Note: the PDK is modified. The flow below ran on ASAP7 with modified .lib files, in which the cells' delays, pin capacitances and power were randomly rescaled. The results are therefore not those of the original ASAP7. The other PDK files (.lef, .gds, wire RC) are unchanged.

[config.mk]
export PLATFORM = asap7
export DESIGN_NAME = bcd_countdown_timer
export DESIGN_NICKNAME = d
export VERILOG_FILES = /design/src/rtl/countdown_pkg.sv /design/src/rtl/bcd_down_digit.sv /design/src/rtl/bcd_countdown_timer.sv
export SDC_FILE = /design/constraint.sdc
export NUM_CORES = 1
export LEC_CHECK = 0
export ABC_CLOCK_PERIOD_IN_PS = 289
export BUFFER_PORTS_ARGS = -buffer_cell BUFx3_ASAP7_75t_R
export CAP_MARGIN = 20
export CORE_UTILIZATION = 49
export CORNER = TC
export DETAILED_ROUTE_END_ITERATION = 8
export PLACE_DENSITY_LB_ADDON = 0.05
export SLEW_MARGIN = 20
export SYNTH_ARGS = -nofsm -noshare
export SYNTH_HDL_FRONTEND = slang
export SYNTH_SLANG_ARGS = --single-unit
export TC_NLDM_LIB_FILES = /design/modified/asap7sc7p5t_AO_RVT_TT_nldm_211120.lib /design/modified/asap7sc7p5t_INVBUF_RVT_TT_nldm_220122.lib /design/modified/asap7sc7p5t_OA_RVT_TT_nldm_211120.lib /design/modified/asap7sc7p5t_SIMPLE_RVT_TT_nldm_211120.lib /design/modified/asap7sc7p5t_SEQ_RVT_TT_nldm_220123.lib
[constraint.sdc]
# times in ps, capacitances in fF
create_clock -name clk -period 289 [get_ports clk]
set_input_delay 14.45 -clock clk [delete_from_list [all_inputs] [get_ports clk]]
set_output_delay 14.45 -clock clk [all_outputs]
set_load 10 [all_outputs]
[src/rtl/countdown_pkg.sv]
// Shared types and helpers for the BCD countdown timer.
// Digits are either decimal (0-9) or quaternary (0-3); the helpers
// below give each digit's largest legal value and clamp presets to it.
package countdown_pkg;

    typedef enum logic [1:0] {
        IDLE,
        RUN,
        PAUSED,
        EXPIRED
    } state_t;

    localparam logic [3:0] DIGIT_MAX_DEC  = 4'd9;
    localparam logic [3:0] DIGIT_MAX_QUAD = 4'd3;

    // Largest legal value of a digit: mode 0 is decimal, mode 1 is quaternary.
    function automatic logic [3:0] digit_max(input logic mode);
        return mode ? DIGIT_MAX_QUAD : DIGIT_MAX_DEC;
    endfunction

    // Saturate an out-of-range preset digit to its mode maximum.
    function automatic logic [3:0] clamp_digit(input logic mode, input logic [3:0] d);
        return (d > digit_max(mode)) ? digit_max(mode) : d;
    endfunction

endpackage

[src/rtl/bcd_down_digit.sv]
// One digit of the borrow-chained down counter.
// A load overrides everything; otherwise an incoming borrow decrements
// the digit, wrapping 0 to the mode maximum and passing the borrow on.
module bcd_down_digit
    import countdown_pkg::*;
(
    input  logic       clk,
    input  logic       reset,
    input  logic       mode,
    input  logic       load,
    input  logic [3:0] load_digit,
    input  logic       borrow_in,
    output logic [3:0] value,
    output logic       borrow_out
);

    logic [3:0] value_q;
    logic [3:0] value_d;

    // Next digit value: load first, then decrement-with-wrap on borrow.
    always_comb begin
        value_d = value_q;
        if (load) begin
            value_d = load_digit;
        end else if (borrow_in) begin
            value_d = (value_q == 4'd0) ? digit_max(mode) : value_q - 4'd1;
        end
    end

    // Digit storage with synchronous clear.
    always_ff @(posedge clk) begin
        if (reset) begin
            value_q <= 4'd0;
        end else begin
            value_q <= value_d;
        end
    end

    assign value      = value_q;
    assign borrow_out = borrow_in && (value_q == 4'd0);

endmodule

[src/rtl/bcd_countdown_timer.sv]
// Multi-digit BCD countdown timer with pause/resume and expiry pulse.
// Optional feature macro: COUNTDOWN_AUTO_RELOAD_EN -- when defined, expiry
// reloads the count from the preset register and keeps running, unless
// the preset is zero, in which case the timer expires normally.
module bcd_countdown_timer
    import countdown_pkg::*;
#(
    parameter int                    NUM_DIGITS  = 4,
    parameter logic [NUM_DIGITS-1:0] DIGIT_MODES = '0
) (
    input  logic                    clk,
    input  logic                    reset,
    input  logic                    tick,
    input  logic                    load,
    input  logic [4*NUM_DIGITS-1:0] load_value,
    input  logic                    start,
    input  logic                    pause,
    output logic [4*NUM_DIGITS-1:0] value,
    output logic                    running,
    output logic                    done,
    output logic                    zero
);

    localparam int W = 4 * NUM_DIGITS;

    state_t              state_q;
    logic                running_q;
    logic                done_q;
    logic [W-1:0]        preset_q;
    logic [W-1:0]        clamped;
    logic [W-1:0]        digit_load_value;
    logic                digit_load;
    logic [NUM_DIGITS:0] borrow;
    logic                count_tick;
    logic                is_one;
    logic                expire;
    logic                reload;

    // Saturate every preset digit to the range its mode allows.
    always_comb begin
        clamped = '0;
        for (int i = 0; i < NUM_DIGITS; i++) begin
            clamped[4*i +: 4] = clamp_digit(DIGIT_MODES[i], load_value[4*i +: 4]);
        end
    end

    assign zero   = (value == '0);
    assign is_one = (value == W'(1));

    // A tick only counts in RUN when nothing of higher priority is present
    // and the count is non-zero, so the chain can never wrap below zero.
    assign count_tick = tick && (state_q == RUN) && !load && !pause && !zero;
    assign expire     = count_tick && is_one;

`ifdef COUNTDOWN_AUTO_RELOAD_EN
    assign reload = expire && (preset_q != '0);
`else
    assign reload = 1'b0;
`endif

    assign digit_load       = load || reload;
    assign digit_load_value = load ? clamped : preset_q;
    assign borrow[0]        = count_tick;

    for (genvar g = 0; g < NUM_DIGITS; g++) begin : g_digit
        bcd_down_digit u_digit (
            .clk        (clk),
            .reset      (reset),
            .mode       (DIGIT_MODES[g]),
            .load       (digit_load),
            .load_digit (digit_load_value[4*g +: 4]),
            .borrow_in  (borrow[g]),
            .value      (value[4*g +: 4]),
            .borrow_out (borrow[g+1])
        );
    end

    // Control FSM with registered running/done flags and the preset register.
    always_ff @(posedge clk) begin
        if (reset) begin
            state_q   <= IDLE;
            running_q <= 1'b0;
            done_q    <= 1'b0;
            preset_q  <= '0;
        end else begin
            done_q <= expire;
            if (load) begin
                preset_q  <= clamped;
                state_q   <= IDLE;
                running_q <= 1'b0;
            end else begin
                case (state_q)
                    IDLE, PAUSED: begin
                        if (start && !pause && !zero) begin
                            state_q   <= RUN;
                            running_q <= 1'b1;
                        end
                    end
                    RUN: begin
                        if (pause) begin
                            state_q   <= PAUSED;
                            running_q <= 1'b0;
                        end else if (expire && !reload) begin
                            state_q   <= EXPIRED;
                            running_q <= 1'b0;
                        end
                    end
                    EXPIRED: begin
                        state_q   <= EXPIRED;
                        running_q <= 1'b0;
                    end
                    default: begin
                        state_q   <= IDLE;
                        running_q <= 1'b0;
                    end
                endcase
            end
        end
    end

    // The most significant digit never borrows because ticks stop at zero.
    assert property (@(posedge clk) disable iff (reset) !borrow[NUM_DIGITS]);

    assign running = running_q;
    assign done    = done_q;

endmodule

[asap7_excerpts/config.mk]
# Excerpt of asap7/config.mk
# A value set with ?= is a default, which the design's own settings replace.
export DONT_USE_CELLS          = *x1p*_ASAP7* *xp*_ASAP7*
export DONT_USE_CELLS          += SDF* ICG*
export MIN_ROUTING_LAYER       ?= M2
export MIN_CLK_ROUTING_LAYER   ?= M4
export MAX_ROUTING_LAYER       ?= M7
[asap7_excerpts/tech.lef]
# Excerpt of asap7/lef/asap7_tech_1x_201209.lef
LAYER M1
  TYPE ROUTING ;
  DIRECTION VERTICAL ;
  PITCH 0.036 ;
  WIDTH 0.018 ;
END M1
LAYER M2
  TYPE ROUTING ;
  DIRECTION HORIZONTAL ;
  WIDTH 0.018 ;
  PITCH 0.045 0.036 ;
END M2
LAYER M3
  TYPE ROUTING ;
  DIRECTION VERTICAL ;
  PITCH 0.036 ;
  WIDTH 0.018 ;
END M3
LAYER M4
  TYPE ROUTING ;
  DIRECTION HORIZONTAL ;
  PITCH 0.048 ;
  WIDTH 0.024 ;
END M4
LAYER M5
  TYPE ROUTING ;
  DIRECTION VERTICAL ;
  PITCH 0.048 ;
  WIDTH 0.024 ;
END M5
LAYER M6
  TYPE ROUTING ;
  DIRECTION HORIZONTAL ;
  PITCH 0.064 ;
  WIDTH 0.032 ;
END M6
LAYER M7
  TYPE ROUTING ;
  DIRECTION VERTICAL ;
  PITCH 0.064 ;
  WIDTH 0.032 ;
  TYPE ROUTING ;
  DIRECTION VERTICAL ;
END M7
# Excerpt of asap7/lef/asap7sc7p5t_28_R_1x_220121a.lef
SITE asap7sc7p5t
  CLASS CORE ;
  SIZE 0.054 BY 0.270 ;
END asap7sc7p5t
[asap7_excerpts/setRC.tcl]
# Excerpt of asap7/setRC.tcl
# Resistance in kohm and capacitance in fF, per um of wire. Final timing uses extracted values instead.
set_layer_rc -layer M2 -resistance 4.62311E-02 -capacitance 1.84542E-01
set_layer_rc -layer M3 -resistance 3.63251E-02 -capacitance 1.53955E-01
set_layer_rc -layer M4 -resistance 2.03083E-02 -capacitance 1.89434E-01
set_layer_rc -layer M5 -resistance 1.93005E-02 -capacitance 1.71593E-01
set_layer_rc -layer M6 -resistance 1.18619E-02 -capacitance 1.76146E-01
set_layer_rc -layer M7 -resistance 1.25311E-02 -capacitance 1.47030E-01
set_wire_rc -signal -resistance 3.23151E-02 -capacitance 1.73323E-01
set_wire_rc -clock -resistance 5.13971E-02 -capacitance 1.44549E-01
[asap7_excerpts/modified/cells.lib]
/* modified .lib (not the original values) */
/* An excerpt, not the whole library; the values are the modified ones that the flow read. Cells:
   for some kinds of gate, the type with the most instances after synthesis of run 1. Some cells of
   the worst setup path after layout of run 1 are included. Some of that path's arcs have their
   delay table, with only the index points near the path's slews and loads. Further tables are
   examples, with their first few index points only. Units and nominal conditions, the same in each
   file, are given once. Other cells, attributes and tables are omitted. */
/* /design/modified/asap7sc7p5t_AO_RVT_TT_nldm_211120.lib (modified) */
library (asap7sc7p5t_AO_RVT_TT_nldm_211120) {
  delay_model : table_lookup;
  capacitive_load_unit (1,ff);
  leakage_power_unit : "1pW";
  time_unit : "1ps";
  voltage_unit : "1V";
  input_threshold_pct_fall : 50;
  input_threshold_pct_rise : 50;
  nom_voltage : 0.7;
  output_threshold_pct_fall : 50;
  output_threshold_pct_rise : 50;
  slew_lower_threshold_pct_fall : 10;
  slew_lower_threshold_pct_rise : 10;
  slew_upper_threshold_pct_fall : 90;
  slew_upper_threshold_pct_rise : 90;
  lu_table_template (delay_template_7x7_x1) {
    variable_1 : input_net_transition;
    variable_2 : total_output_net_capacitance;
  }
  power_lut_template (power_template_7x7_x1) {
    variable_1 : input_transition_time;
    variable_2 : total_output_net_capacitance;
  }
  cell (AO21x1_ASAP7_75t_R) {
    area : 0.08748;
    leakage_power () {
      value : 111.626;
    }
    pin (Y) {
      direction : output;
      function : "(A1 * A2) + (B)";
      timing () {
        related_pin : "A1";
        timing_sense : positive_unate;
        timing_type : combinational;
        cell_rise (delay_template_7x7_x1) {
          index_1 ("10, 20");
          index_2 ("0.72, 1.44, 2.88");
          values ( \
            "18.844, 22.3105, 28.6067", \
            "21.0007, 24.4709, 30.7799" \
          );
        }
      }
      timing () {
        related_pin : "A2";
        timing_sense : positive_unate;
        timing_type : combinational;
        cell_rise (delay_template_7x7_x1) {
          index_1 ("5, 10, 20, 40");
          index_2 ("0.72, 1.44, 2.88, 5.76");
          values ( \
            "17.644, 21.1104, 27.4132, 39.4912", \
            "19.2457, 22.705, 29.0119, 41.1004", \
            "22.2843, 25.731, 32.0651, 44.1419", \
            "26.4958, 30.0335, 36.5297, 48.6885" \
          );
        }
      }
      internal_power () {
        related_pin : "B";
        when : "(!A1 * !A2)";
        rise_power (power_template_7x7_x1) {
          index_1 ("5, 10, 20");
          index_2 ("0.72, 1.44");
          values ( \
            "0.15464, 0.160843", \
            "0.148275, 0.154128", \
            "0.142039, 0.146971" \
          );
        }
      }
    }
    pin (A1) {
      direction : input;
      capacitance : 0.467061;
    }
    pin (A2) {
      direction : input;
      capacitance : 0.478817;
    }
    pin (B) {
      direction : input;
      capacitance : 0.479419;
    }
  }
}
/* /design/modified/asap7sc7p5t_INVBUF_RVT_TT_nldm_220122.lib (modified) */
library (asap7sc7p5t_INVBUF_RVT_TT_nldm_211120) {
  lu_table_template (delay_template_7x7_x1) {
    variable_1 : input_net_transition;
    variable_2 : total_output_net_capacitance;
  }
  cell (BUFx2_ASAP7_75t_R) {
    area : 0.0729;
    leakage_power () {
      value : 80.4913;
    }
    pin (Y) {
      direction : output;
      function : "A";
    }
    pin (A) {
      direction : input;
      capacitance : 0.566336;
    }
  }
  cell (BUFx3_ASAP7_75t_R) {
    area : 0.08748;
    pin (Y) {
      direction : output;
      function : "A";
      timing () {
        related_pin : "A";
        timing_sense : positive_unate;
        timing_type : combinational;
        cell_rise (delay_template_7x7_x1) {
          index_1 ("20, 40");
          index_2 ("1.44, 2.88");
          values ( \
            "24.4792, 27.3247", \
            "30.7525, 33.6828" \
          );
        }
      }
    }
    pin (A) {
      direction : input;
      capacitance : 0.667365;
    }
  }
  cell (INVx1_ASAP7_75t_R) {
    area : 0.04374;
    leakage_power () {
      value : 23.0215;
    }
    pin (Y) {
      direction : output;
      function : "!A";
      timing () {
        related_pin : "A";
        timing_sense : negative_unate;
        timing_type : combinational;
        cell_rise (delay_template_7x7_x1) {
          index_1 ("5, 10, 20");
          index_2 ("0.72, 1.44");
          values ( \
            "7.39065, 10.5301", \
            "9.30832, 12.429", \
            "12.4047, 16.3374" \
          );
        }
      }
    }
    pin (A) {
      direction : input;
      capacitance : 0.51454;
    }
  }
}
/* /design/modified/asap7sc7p5t_OA_RVT_TT_nldm_211120.lib (modified) */
library (asap7sc7p5t_OA_RVT_TT_nldm_211120) {
  lu_table_template (delay_template_7x7_x1) {
    variable_1 : input_net_transition;
    variable_2 : total_output_net_capacitance;
  }
  power_lut_template (power_template_7x7_x1) {
    variable_1 : input_transition_time;
    variable_2 : total_output_net_capacitance;
  }
  cell (OA21x2_ASAP7_75t_R) {
    area : 0.10206;
    leakage_power () {
      value : 140.479;
    }
    pin (Y) {
      direction : output;
      function : "(A1 * B) + (A2 * B)";
      timing () {
        related_pin : "A1";
        timing_sense : positive_unate;
        timing_type : combinational;
        cell_rise (delay_template_7x7_x1) {
          index_1 ("5, 10, 20");
          index_2 ("1.44, 2.88");
          values ( \
            "28.6075, 33.6093", \
            "30.6702, 35.6686", \
            "35.1598, 40.0823" \
          );
        }
      }
      internal_power () {
        related_pin : "B";
        when : "(!A1 * A2)";
        rise_power (power_template_7x7_x1) {
          index_1 ("5, 10");
          index_2 ("1.44, 2.88, 5.76");
          values ( \
            "0.154469, 0.161933, 0.169507", \
            "0.151176, 0.158415, 0.166182" \
          );
        }
      }
    }
    pin (A1) {
      direction : input;
      capacitance : 0.54359;
    }
    pin (A2) {
      direction : input;
      capacitance : 0.573193;
    }
    pin (B) {
      direction : input;
      capacitance : 0.561201;
    }
  }
}
/* /design/modified/asap7sc7p5t_SIMPLE_RVT_TT_nldm_211120.lib (modified) */
library (asap7sc7p5t_SIMPLE_RVT_TT_nldm_211120) {
  lu_table_template (delay_template_7x7_x1) {
    variable_1 : input_net_transition;
    variable_2 : total_output_net_capacitance;
  }
  cell (AND4x1_ASAP7_75t_R) {
    area : 0.10206;
    leakage_power () {
      value : 85.6789;
    }
    pin (Y) {
      direction : output;
      function : "(A * B * C * D)";
      timing () {
        related_pin : "C";
        timing_sense : positive_unate;
        timing_type : combinational;
        cell_rise (delay_template_7x7_x1) {
          index_1 ("10, 20, 40");
          index_2 ("0.72, 1.44, 2.88");
          values ( \
            "35.2743, 40.1288, 48.2969", \
            "37.4083, 42.2598, 50.4199", \
            "41.3185, 46.2156, 54.4174" \
          );
        }
      }
    }
    pin (A) {
      direction : input;
      capacitance : 0.636243;
    }
    pin (B) {
      direction : input;
      capacitance : 0.591197;
    }
    pin (C) {
      direction : input;
      capacitance : 0.587755;
    }
    pin (D) {
      direction : input;
      capacitance : 0.607524;
    }
  }
  cell (AND4x2_ASAP7_75t_R) {
    area : 0.11664;
    pin (Y) {
      direction : output;
      function : "(A * B * C * D)";
      timing () {
        related_pin : "B";
        timing_sense : positive_unate;
        timing_type : combinational;
        cell_rise (delay_template_7x7_x1) {
          index_1 ("10, 20");
          index_2 ("1.44, 2.88, 5.76");
          values ( \
            "41.3668, 46.8957, 55.9034", \
            "43.9456, 49.4915, 58.47" \
          );
        }
      }
    }
    pin (A) {
      direction : input;
      capacitance : 0.635689;
    }
    pin (B) {
      direction : input;
      capacitance : 0.589736;
    }
    pin (C) {
      direction : input;
      capacitance : 0.587091;
    }
    pin (D) {
      direction : input;
      capacitance : 0.605423;
    }
  }
  cell (AND5x2_ASAP7_75t_R) {
    area : 0.2916;
    pin (Y) {
      direction : output;
      function : "(A * B * C * D * E)";
      timing () {
        related_pin : "D";
        timing_sense : positive_unate;
        timing_type : combinational;
        cell_rise (delay_template_7x7_x1) {
          index_1 ("20, 40, 80");
          index_2 ("5.76, 11.52");
          values ( \
            "61.7919, 77.1408", \
            "65.9534, 81.3106", \
            "72.2385, 87.8711" \
          );
        }
      }
    }
    pin (A) {
      direction : input;
      capacitance : 1.06723;
    }
    pin (B) {
      direction : input;
      capacitance : 1.0154;
    }
    pin (C) {
      direction : input;
      capacitance : 1.04627;
    }
    pin (D) {
      direction : input;
      capacitance : 1.01395;
    }
    pin (E) {
      direction : input;
      capacitance : 1.00038;
    }
  }
  cell (NAND2x1_ASAP7_75t_R) {
    area : 0.08748;
    leakage_power () {
      value : 68.4266;
    }
    pin (Y) {
      direction : output;
      function : "(!A) + (!B)";
      timing () {
        related_pin : "A";
        timing_sense : negative_unate;
        timing_type : combinational;
        cell_rise (delay_template_7x7_x1) {
          index_1 ("5, 10");
          index_2 ("0.72, 1.44");
          values ( \
            "9.02808, 11.6069", \
            "10.5205, 13.184" \
          );
        }
      }
    }
    pin (A) {
      direction : input;
      capacitance : 0.752539;
    }
    pin (B) {
      direction : input;
      capacitance : 0.752652;
    }
  }
  cell (NOR2x1_ASAP7_75t_R) {
    area : 0.08748;
    leakage_power () {
      value : 37.7489;
    }
    pin (Y) {
      direction : output;
      function : "(!A * !B)";
      timing () {
        related_pin : "A";
        timing_sense : negative_unate;
        timing_type : combinational;
        cell_rise (delay_template_7x7_x1) {
          index_1 ("5, 10, 20");
          index_2 ("0.72, 1.44");
          values ( \
            "12.7247, 16.5714", \
            "14.7862, 18.6633", \
            "18.0593, 22.3734" \
          );
        }
      }
    }
    pin (A) {
      direction : input;
      capacitance : 0.931265;
    }
    pin (B) {
      direction : input;
      capacitance : 0.945977;
    }
  }
  cell (OR2x2_ASAP7_75t_R) {
    area : 0.08748;
    leakage_power () {
      value : 121.651;
    }
    pin (Y) {
      direction : output;
      function : "(A) + (B)";
      timing () {
        related_pin : "A";
        timing_sense : positive_unate;
        timing_type : combinational;
        cell_rise (delay_template_7x7_x1) {
          index_1 ("5, 10");
          index_2 ("1.44, 2.88");
          values ( \
            "22.9888, 27.1807", \
            "25.1808, 29.3924" \
          );
        }
      }
    }
    pin (A) {
      direction : input;
      capacitance : 0.369903;
    }
    pin (B) {
      direction : input;
      capacitance : 0.380158;
    }
  }
  cell (XNOR2x1_ASAP7_75t_R) {
    area : 0.17496;
    leakage_power () {
      value : 141.732;
    }
    pin (Y) {
      direction : output;
      function : "(A * B) + (!A * !B)";
      timing () {
        related_pin : "A";
        timing_sense : positive_unate;
        timing_type : combinational;
        when : "B";
        cell_rise (delay_template_7x7_x1) {
          index_1 ("5, 10, 20");
          index_2 ("0.72, 1.44, 2.88");
          values ( \
            "27.828, 30.9651, 35.9709", \
            "29.9005, 32.8996, 38.0204", \
            "34.4199, 37.404, 42.5848" \
          );
        }
      }
    }
    pin (A) {
      direction : input;
      capacitance : 1.51956;
    }
    pin (B) {
      direction : input;
      capacitance : 1.51635;
    }
  }
}
/* /design/modified/asap7sc7p5t_SEQ_RVT_TT_nldm_220123.lib (modified) */
library (asap7sc7p5t_SEQ_RVT_TT_nldm_220123) {
  lu_table_template (delay_template_7x7) {
    variable_1 : input_net_transition;
    variable_2 : total_output_net_capacitance;
  }
  power_lut_template (passive_power_template_7x1) {
    variable_1 : input_transition_time;
  }
  cell (DFFHQNx1_ASAP7_75t_R) {
    area : 0.2916;
    leakage_power () {
      value : 192.979;
    }
    pin (QN) {
      direction : output;
      function : "IQN";
      timing () {
        related_pin : "CLK";
        timing_sense : non_unate;
        timing_type : rising_edge;
        cell_rise (delay_template_7x7) {
          index_1 ("20, 40, 80");
          index_2 ("1.44, 2.88");
          values ( \
            "58.4519, 66.6272", \
            "64.017, 72.1982", \
            "71.6678, 79.854" \
          );
        }
      }
    }
    pin (CLK) {
      direction : input;
      capacitance : 0.346557;
      internal_power () {
        when : "(!D * !QN)";
        fall_power (passive_power_template_7x1) {
          index_1 ("5, 10, 20");
          values ( \
            "0.499238, 0.496252, 0.49112" \
          );
        }
      }
    }
    pin (D) {
      direction : input;
      capacitance : 0.40794;
    }
    ff (IQN,IQNN) {
      clocked_on : "CLK";
      next_state : "!D";
    }
  }
}
Results with the modified .lib:
; ---- After elaboration in Yosys (flattened, before gate mapping)
; Index checks and enable logic that the tools add are counted.
[word_totals]
register_bits = 36
inputBits = 22
out_inout_bits = 19
wordCells = 73
[op_classes]
n_addsub = 4
magnitude_cmp = 4
eq_ne = 6
muxes = 25
n_reduce_logical = 26
[ops]
columns = operator, n
row1 = $mux W4, 16
row2 = $eq A16 B1 Y1 const B, 1
row3 = $gt A4 B4 Y1 const B, 4
row4 = $logic_not A16 Y1, 1
row5 = $logic_not A4 Y1, 4
row6 = $mux W16, 1
row7 = $sub A4 B1 Y4 const B, 4
row8 = $logic_and A1 B1 Y1, 10
row9 = $reduce_bool A2 Y1, 4
row10 = $mux W2, 3
row11 = $pmux W2 S3, 1
row12 = $eq A2 B2 Y1 const B, 2
row13 = $reduce_or A2 Y1, 2
row14 = $logic_not A1 Y1, 3
row15 = $mux W1, 3
row16 = $ne A3 B3 Y1 const B, 1
row17 = $pmux W1 S3, 1
row18 = $eq A2 B1 Y1 const B, 1
row19 = $logic_not A2 Y1, 1
row20 = $ne A2 B2 Y1 const B, 1
row21 = $reduce_and A2 Y1, 1

; ---- Depth between registers and ports, before layout
; Gate-level depths: netlist of run 1.
[logic_depth]
word_depth = 10
mapped_depth = 8
depth_no_buf = 5

; ---- Modules after synthesis
; From an unflattened synthesis of run 1, not the netlist that was laid out.
[hier_totals]
hier_cells = 271
hier_area_um2 = 32.076
[by_module_without_submodules]
columns = module, n_inst, cells_per_inst, area_each_um2, seq_area_each_um2
row1 = bcd_down_digit, 4, 38, 4.359, 1.166
row2 = bcd_countdown_timer, 1, 119, 14.638, 5.832

; ---- Worst setup path before layout of run 1
; Ideal clock, no wire load.
[synth_timing]
kind = reg-to-reg
start = register g_digit[2].u_digit.value_q[0]
end = register g_digit[0].u_digit.value_q[0]
setup_ps = 8.0
t_arrival_ps = 294.3
required_time_ps = 281.0
slack_ps = -13.3
stages_incl_launch_ff = 7
n_path_buf = 1
synth_period_minus_slack_ps = 302.3
path_cell_list = DFFHQNx1 > BUFx6f > AND5x2 > AND4x2 > AOI21x1 > XNOR2x1 > OA211x2
[synth_between]
elab_chain_cells = 4
[synth_lines]
columns = item, line_no
row1 = from (decl), bcd_down_digit.sv:17  ; logic [3:0] value_q;
row2 = from (signal assigned), bcd_down_digit.sv:35  ; value_q <= value_d;
row3 = $logic_not A16 Y1, bcd_countdown_timer.sv:47  ; assign zero = (value == '0);
row4 = $logic_not A1 Y1, bcd_countdown_timer.sv:52  ; assign count_tick = tick && (state_q == RUN) && !load && !pause && !zero;
row5 = $logic_and A1 B1 Y1, bcd_countdown_timer.sv:52
row6 = $reduce_bool A2 Y1 (no line), --
row7 = to (signal assigned), bcd_down_digit.sv:35
row8 = to (decl), bcd_down_digit.sv:17
; Every way passes these cells.
; A chain may end at the register's enable or synchronous reset.

; ---- Worst setup path in the final report of run 1
[layout_timing]
start = register g_digit[2].u_digit.value_q[0]
end = register state_q[1]
[layout_between]
elab_chain_cells = 6
elab_cells_between_ends = 9
cone_classes = eq/ne: 3 / reduce/logical: 6
[layout_lines]
columns = item, line_no
row1 = $logic_not A16 Y1, bcd_countdown_timer.sv:47
row2 = $logic_not A1 Y1, "bcd_countdown_timer.sv:52, bcd_countdown_timer.sv:94"
row3 = $logic_and A1 B1 Y1, bcd_countdown_timer.sv:52
row4 = $logic_and A1 B1 Y1, bcd_countdown_timer.sv:53  ; assign expire = count_tick && is_one;
row5 = $ne A3 B3 Y1 (no line), --
row6 = $reduce_and A2 Y1 (no line) (*), --
row7 = to (signal assigned), bcd_countdown_timer.sv:81  ; state_q <= IDLE;
row8 = to (signal assigned), bcd_countdown_timer.sv:89  ; state_q <= IDLE;
row9 = to (signal assigned), bcd_countdown_timer.sv:95  ; state_q <= RUN;
row10 = to (decl), bcd_countdown_timer.sv:26  ; state_t state_q;
; Every way passes the cells marked *; elsewhere a longest branch is shown, timed or not.

; ---- The excerpt's cells in the synthesized netlist of run 1
[synth_cell_usage]
columns = lib_cell, n, area_um2
row1 = INVx1, 28, 1.225
row2 = DFFHQNx1, 20, 5.832
row3 = AO21x1, 20, 1.750
row4 = OA21x2, 13, 1.327
row5 = AND4x1, 10, 1.021
row6 = NAND2x1, 9, 0.787
row7 = OR2x2, 7, 0.612
row8 = BUFx2, 7, 0.510
row9 = NOR2x1, 3, 0.262
row10 = AND4x2, 2, 0.233
row11 = AND5x2, 1, 0.292
row12 = XNOR2x1, 1, 0.175
row13 = BUFx3, 1, 0.087
row14 = types not in the excerpt (17), 56, 6.648
row15 = total, 178, 20.762

; ---- Worst setup path after layout of run 1, arc by arc
; With extracted wires. A load is pins plus wire; the timer also models wire resistance, so a delay can differ from the table's value at that load.
[layout_path_start]
kind = reg-to-reg
launch_clock_arrival_ps = 52.1
[layout_arcs]
columns = lib_cell, pins, edge_in_out, wire_delay_in_ps, in_slew_ps, fanout, load_cap_fF, cell_delay_ps, out_arrival_ps
row1 = DFFHQNx1, CLK->QN, rise->rise, 0.0, 32.0, 3, 2.68, 68.8, 120.9
row2 = AND5x2, D->Y, rise->rise, 0.2, 36.9, 1, 0.72, 51.9, 173.0
row3 = AND4x2, B->Y, rise->rise, 0.1, 16.3, 3, 2.57, 47.3, 220.3
row4 = BUFx3, A->Y, rise->rise, 0.3, 25.8, 2, 1.61, 26.6, 247.2
row5 = AO21x1, A2->Y, rise->rise, 0.1, 11.5, 2, 1.55, 23.6, 270.9
row6 = AO21x1, A1->Y, rise->rise, 0.1, 19.4, 1, 0.78, 21.1, 292.2
row7 = AND4x1, C->Y, rise->rise, 0.1, 12.1, 1, 0.60, 34.9, 327.1
[layout_path_end]
t_arrival_ps = 327.2
required_time_ps = 329.8
slack_ps = 2.6

Results with the modified .lib:
==> flow_summary_export.csv, run 1 <==
group,metric,value,unit
cts,htree_levels,1,
cts,cts_tree,"done",
drt,drtIter0Drc,27,
cells_and_area,fin_area,28.0,µm²
critical_path,crit_path_max_incr_delay,69,ps
sta,hold_viol_final,0,
pwr,total_power,251,µW
global_route,gr-total-overflow,0,
cells_and_area,ff_latch_area,5.83,µm²
place,pre_cts_slack,2.87,ps
drt,routed_wl,475,µm
cells_and_area,syn_to_final_growth,34.8,%
cts,cts_root_buf,"BUFx2",
place,globalplace.congestion,0.516,
cells_and_area,utilization,69.5,%
synthesis,synth.avg_cell_area,0.117,µm²
cts,clk_pin_slew,35,ps
sta,relSlewSlack,63.8,%
synthesis,synth_nets,200,
synthesis,syn_inst,178,
die,die-area,72.4,µm²
critical_path,crit_family,"simple AND/OR/NAND/NOR gates",
place,portBuffers,40,
synthesis,yosysWarnings,1,
critical_path,crit_top_cell,"AO21x1",
sta,fin_crit_sh,99.1,%
sta,fin_skew,5.07,ps
synthesis,synth_top_area_share,28.1,%
synthesis,synthTopCellsByArea,"DFFHQNx1, AO21x1, OA21x2, INVx1, AOI21x1",
place,place_hpwl,373,µm
die,initial_core_util,51.6,%
cts,cts_sinks,20,
cells_and_area,nets,267,
synthesis,yosysSeqAreaShare,28.1,%
critical_path,cp_data_arrival_time,327,ps
sta,maxSlewViolCount,0,
run_status,status,"completed",
die,io_pins,41,
sta,rsz0062_at_grt,"yes",
drt,drc,0,
cts,clock_latency,54,ps
run,drv_cap,0,
die,rows,23,
drt,wl_m2,165,µm
synthesis,yosysMostFrequentCell,"INVx1",
sta,max_clock_freq,3490,MHz
drt,ant_nets,0,
die,die_w,8.51,µm
cells_and_area,drive_gt1_share,49.2,%
global_route,grt_pass1_vias,1860,
sta,worst_slack,2.57,ps
synthesis,synth_cell_types,30,
min_path,hold_class,"in -> reg",
sta,period_needed,286,ps
cts,clock_path_buffers,2,
pwr,p_per_area,8960,nW/µm²
drt,wl_per_cell,1.64,µm
drt,maxUsedRoutingLayer,"M5",
pwr,ir_worst_vdd,0.00333,V
synthesis,synth-main-ff-cell,"DFFHQNx1",
synthesis,synthTopCellsByCount,"INVx1, AO21x1, DFFHQNx1, OA21x2, AND4x1",
die,die_h,8.51,µm
place,dpl_cell_area,26.9,µm²
global_route,grt_usage,8.61,%
pwr,p_leak,0.0193,µW
sta,setup-violations-final,0,
critical_path,worstSetupStartpointType,"flop",
critical_path,critPathKind,"reg -> reg",
critical_path,crit_fanout,3,
sta,worstMarginPinSlew,116,ps
cells_and_area,multiInputGateArea,13.2,µm²
die,core_area,40.2,µm²
drt,wl_m3,238,µm
synthesis,ys_async_sr_fraction,0,%
synthesis,syn_area,20.8,µm²
drt,vias_per_cell,6.52,
drt,m4_length,50,µm
critical_path,critPathBufInv,1,
global_route,grt_first_pass_wirelength,782,µm
sta,holdWs,5.32,ps
critical_path,cp_data_required_time,330,ps
critical_path,slowest_stage,"DFFHQNx1",
cells_and_area,antenna_cells,0,
global_route,grt_max_degree,28,
cts,cts_buffers,3,
drt,vias,1892,
critical_path,crit_chain,"AND5x2 -> AND4x2 -> BUFx3 -> AO21x1 -> AO21x1 -> AND4x1",
drt,drt-pass1-iter-count,2,
synthesis,synth_seq_cells,20,
synthesis,synth_top_area_cell,"DFFHQNx1",
critical_path,crit_path_end_kind,"flop",
cells_and_area,fillers,229,
## per-layer routing
metal	GRT usage [%]	up-vias
M5	3.00	0
M4	3.04	24
M3	18.7	111
M2	16.9	993
M7	0	-
M1	-	764
M6	0	0
## worst min-delay path, stage by stage
cell and delay, ps:
BUFx2 16, BUFx3 20, AO21x1 19, AOI21x1 9
## where the power goes
group | switching, µW | internal [µW]
clock network | 20.5 | 28.7
registers | 4.40 | 76.5
logic | 55.3 | 65.0
total | 80.3 | 170
## worst paths after layout
check / cells past startpoint / slack [ps] / start / endpoint
setup reg to reg: 6 / 3 / g_digit[2].u_digit.value[0]$_SDFFE_PP0P_ / state_q[1]$_SDFFE_PP0P_
setup / recovery: 6 / 3 / g_digit[2].u_digit.value[0]$_SDFFE_PP0P_ / state_q[1]$_SDFFE_PP0P_
hold reg to reg: 2 / 71 / running$_SDFFE_PP0P_ / running$_SDFFE_PP0P_
hold / removal: 4 / 5 / pause / state_q[0]$_SDFFE_PP0P_
## repair_timing
item | CTS | global route
hold buffers | 4 | 0
resized for setup | 0 | 1
hold endpoints to repair | 6 | 0
setup buffers | 1 | 3
setup endpoints to repair | 1 | 5
cloned | 0 | 1
pin swaps | 0 | 4
## cell families (layout without fill, tap and decap cells)
| logic type | Yosys count | after routing | share of synthesized area, % |
|---|---|---|---|
| AOI/OAI and AO/OA | 63 | 64 | 34.6 |
| buffers and inverters | 37 | 102 | 9.48 |
| xor gates and xnor gates | 2 | 2 | 1.62 |
| and+or+nand+nor | 56 | 56 | 26.2 |
| DFF | 20 | 20 | 28.1 |
## registers in the layout, indices dropped and copies added (netlist names)
signal,cells
done,1
g_digit.u_digit.value,16
running,1
state_q,2
## area by class of cell
| type | instances | share of cell area [%] |
|---|---|---|
| Inverter | 28 | 4.38 |
| Sequential cell | 20 | 20.8 |
| Timing Repair Buffer | 70 | 21.8 |
| Tap cell | 46 | 4.79 |
| Clock buffer | 4 | 1.20 |
| Multi-Input combinational cell | 122 | 47.0 |
## cells in the final DEF (no fill, tap or decap), types with 6 or more instances in the layout
cell,instances
AND2x2,8
AND3x1,6
BUFx3,65
AND4x1,9
AOI21x1,10
AO21x1,20
DFFHQNx1,20
OA211x2,8
OA21x2,13
BUFx2,7
NAND2x1,9
INVx1,28
OR2x2,7
## per-stage QoR
step,TNS (ps),std cells
detailed placement,0,277
global placement,0,277
CTS,0,286
floorplan,-7.22,178
finish,0,290
global route,-5.60,290
Power figures use the tool's default switching activity.
==> inputs of run 2 (changes only) <==
HOLD_SLACK_MARGIN = 6.0   (was not set)
Results with the modified .lib:
==> flow_summary_export.csv, run 2 (synthesized netlist as in run 1, its figures left out) <==
group,metric,value,unit
place,place_hpwl,373,µm
drt,ant_nets,0,
sta,fin_crit_sh,98.9,%
critical_path,cp_data_arrival_time,327,ps
cells_and_area,final_cell_mix,"BUFx3, INVx1, AO21x1, DFFHQNx1, OA21x2",
critical_path,slowest_stage,"DFFHQNx1",
pwr,p_clk_share,19.6,%
drt,vias,1900,
run,drv_cap,0,
cells_and_area,fillers,230,
place,globalplace.congestion,0.516,
pwr,swShare,32.1,%
cells_and_area,antenna_cells,0,
cts,cts_tree,"done",
sta,max_clock_freq,3500,MHz
sta,relSlewSlack,63.5,%
critical_path,crit_family,"simple AND/OR/NAND/NOR gates",
drt,routed_wl,479,µm
cells_and_area,largest_register_ff_count,16,
cells_and_area,syn_to_final_growth,35.5,%
drt,drt-pass1-iter-count,2,
critical_path,cp_data_required_time,330,ps
global_route,grt_first_pass_wirelength,784,µm
pwr,power.switching,80.6,µW
pwr,combPwrFrac,48.2,%
pwr,p_seq_share,32.2,%
place,placed_cells,277,
min_path,hold_class,"in -> reg",
drt,wl_per_cell,1.64,µm
global_route,grt_usage,8.63,%
critical_path,crit_chain,"AND5x2 -> AND4x2 -> BUFx3 -> AO21x1 -> AO21x1 -> AND4x1",
run_status,status,"completed",
global_route,grt_pass1_vias,1868,
die,die-area,72.4,µm²
cts,cts_root_buf,"BUFx2",
critical_path,critPathBufInv,1,
sta,hold_viol_final,0,
cells_and_area,drive_gt1_share,49.6,%
cts,clk_pin_slew,32,ps
sta,setup-tns-final,0,ps
pwr,internal_power,171,µW
place,portBuffers,40,
critical_path,crit_top_cell,"AO21x1",
die,die_w,8.51,µm
sta,holdWs,10.8,ps
critical_path,crit_fanout,3,
global_route,grt_max_degree,28,
die,initial_core_util,51.6,%
die,io_pins,41,
cts,clock_latency,54,ps
pwr,ir_worst_vdd,0.00335,V
die,core_area,40.2,µm²
sta,period_needed,286,ps
cts,clock_path_buffers,2,
die,die_h,8.51,µm
die,rows,23,
sta,rsz0062_at_grt,"yes",
drt,drtIter0Drc,43,
pwr,p_leak,0.0194,µW
sta,fin_skew,5.49,ps
critical_path,crit_path_end_kind,"flop",
drt,vias_per_cell,6.51,
cts,cts_buffers,3,
sta,setup-violations-final,0,
pwr,p_per_area,8940,nW/µm²
critical_path,crit_path_max_incr_delay,69,ps
drt,drc,0,
critical_path,worstSetupStartpointType,"flop",
sta,worstMarginPinSlew,117,ps
cts,htree_levels,1,
cells_and_area,fin_cells,292,
cells_and_area,utilization,69.9,%
critical_path,critPathKind,"reg -> reg",
cells_and_area,final_common_cell,"BUFx3",
cts,cts_sinks,20,
global_route,gr-total-overflow,0,
cells_and_area,nets,269,
sta,maxSlewViolCount,0,
## run 2: changes by cell type in the layout (fill, tap and decap cells not counted)
| cell | change |
|---|---|
| BUFx2 | +2 |
## run 2: repair_timing
action                                 4_1_cts  5_1_grt
pin swaps                                    0        4
hold buffers                                 5        1
setup endpoints to repair                    1        5
gates cloned                                 0        1
gates resized for setup                      0        1
endpoints found under the hold margin        8        1
setup buffers                                1        3
## run 2: final timing paths
| check | start | to | slack [ps] | cells after the start |
|---|---|---|---|---|
| worst max register to register | g_digit[2].u_digit.value[0]$_SDFFE_PP0P_ | state_q[1]$_SDFFE_PP0P_ | 3 | 6 |
| worst min-delay path | load_value[2] | g_digit[0].u_digit.value[2]$_SDFFE_PP0P_ | 11 | 4 |
| worst min register to register | state_q[0]$_SDFFE_PP0P_ | state_q[0]$_SDFFE_PP0P_ | 71 | 2 |
| worst max-delay path | g_digit[2].u_digit.value[0]$_SDFFE_PP0P_ | state_q[1]$_SDFFE_PP0P_ | 3 | 6 |
## run 2: area by class of cell
class                   instances  area (µm²)  share of cell area (%)
flip-flops and latches         20        5.83                    20.7
multi-input cells             122        13.2                    46.8
well taps                      46        1.34                    4.77
inverters                      28        1.22                    4.35
clock buffers                   4       0.335                    1.19
repair buffers                 72        6.24                    22.2
## run 2: power by group through the flow
stage	Clock, µW	Combinational (µW)	Sequential, µW
after floorplan	0	76.5	85.8
after global placement	0	115	84.2
after detailed placement	0	115	84.4
after CTS	50.5	118	81.0
after global routing	53.0	125	81.2
final	49.3	121	80.9
## run 2: per-stage QoR
step / worst slack (ps) / total power [µW] / instance area, µm²
global route: -4.90 / 259 / 28.1
global placement: 6.70 / 199 / 26.9
CTS: 2.67 / 250 / 27.6
detailed placement: 2.87 / 200 / 26.9
finish: 3.08 / 251 / 28.1
floorplan: -4.00 / 162 / 20.9
## run 2: worst min-delay path, cell delays in order
cell	delay [ps]
BUFx3	17
AND3x1	19
OAI22x1	19
AOI21x1	12
## run 2: layer usage
| metal | GRT usage [%] | up-vias | part of all wire, % | wire, µm |
|---|---|---|---|---|
| M7 | 0 | - | 0 | 0 |
| M6 | 0 | 0 | 0 | 0 |
| M5 | 2.88 | 0 | 4.2 | 20 |
| M4 | 3.04 | 22 | 9.6 | 46 |
| M3 | 18.8 | 103 | 51 | 242 |
| M2 | 17.0 | 1007 | 35 | 168 |
| M1 | - | 768 | - | - |
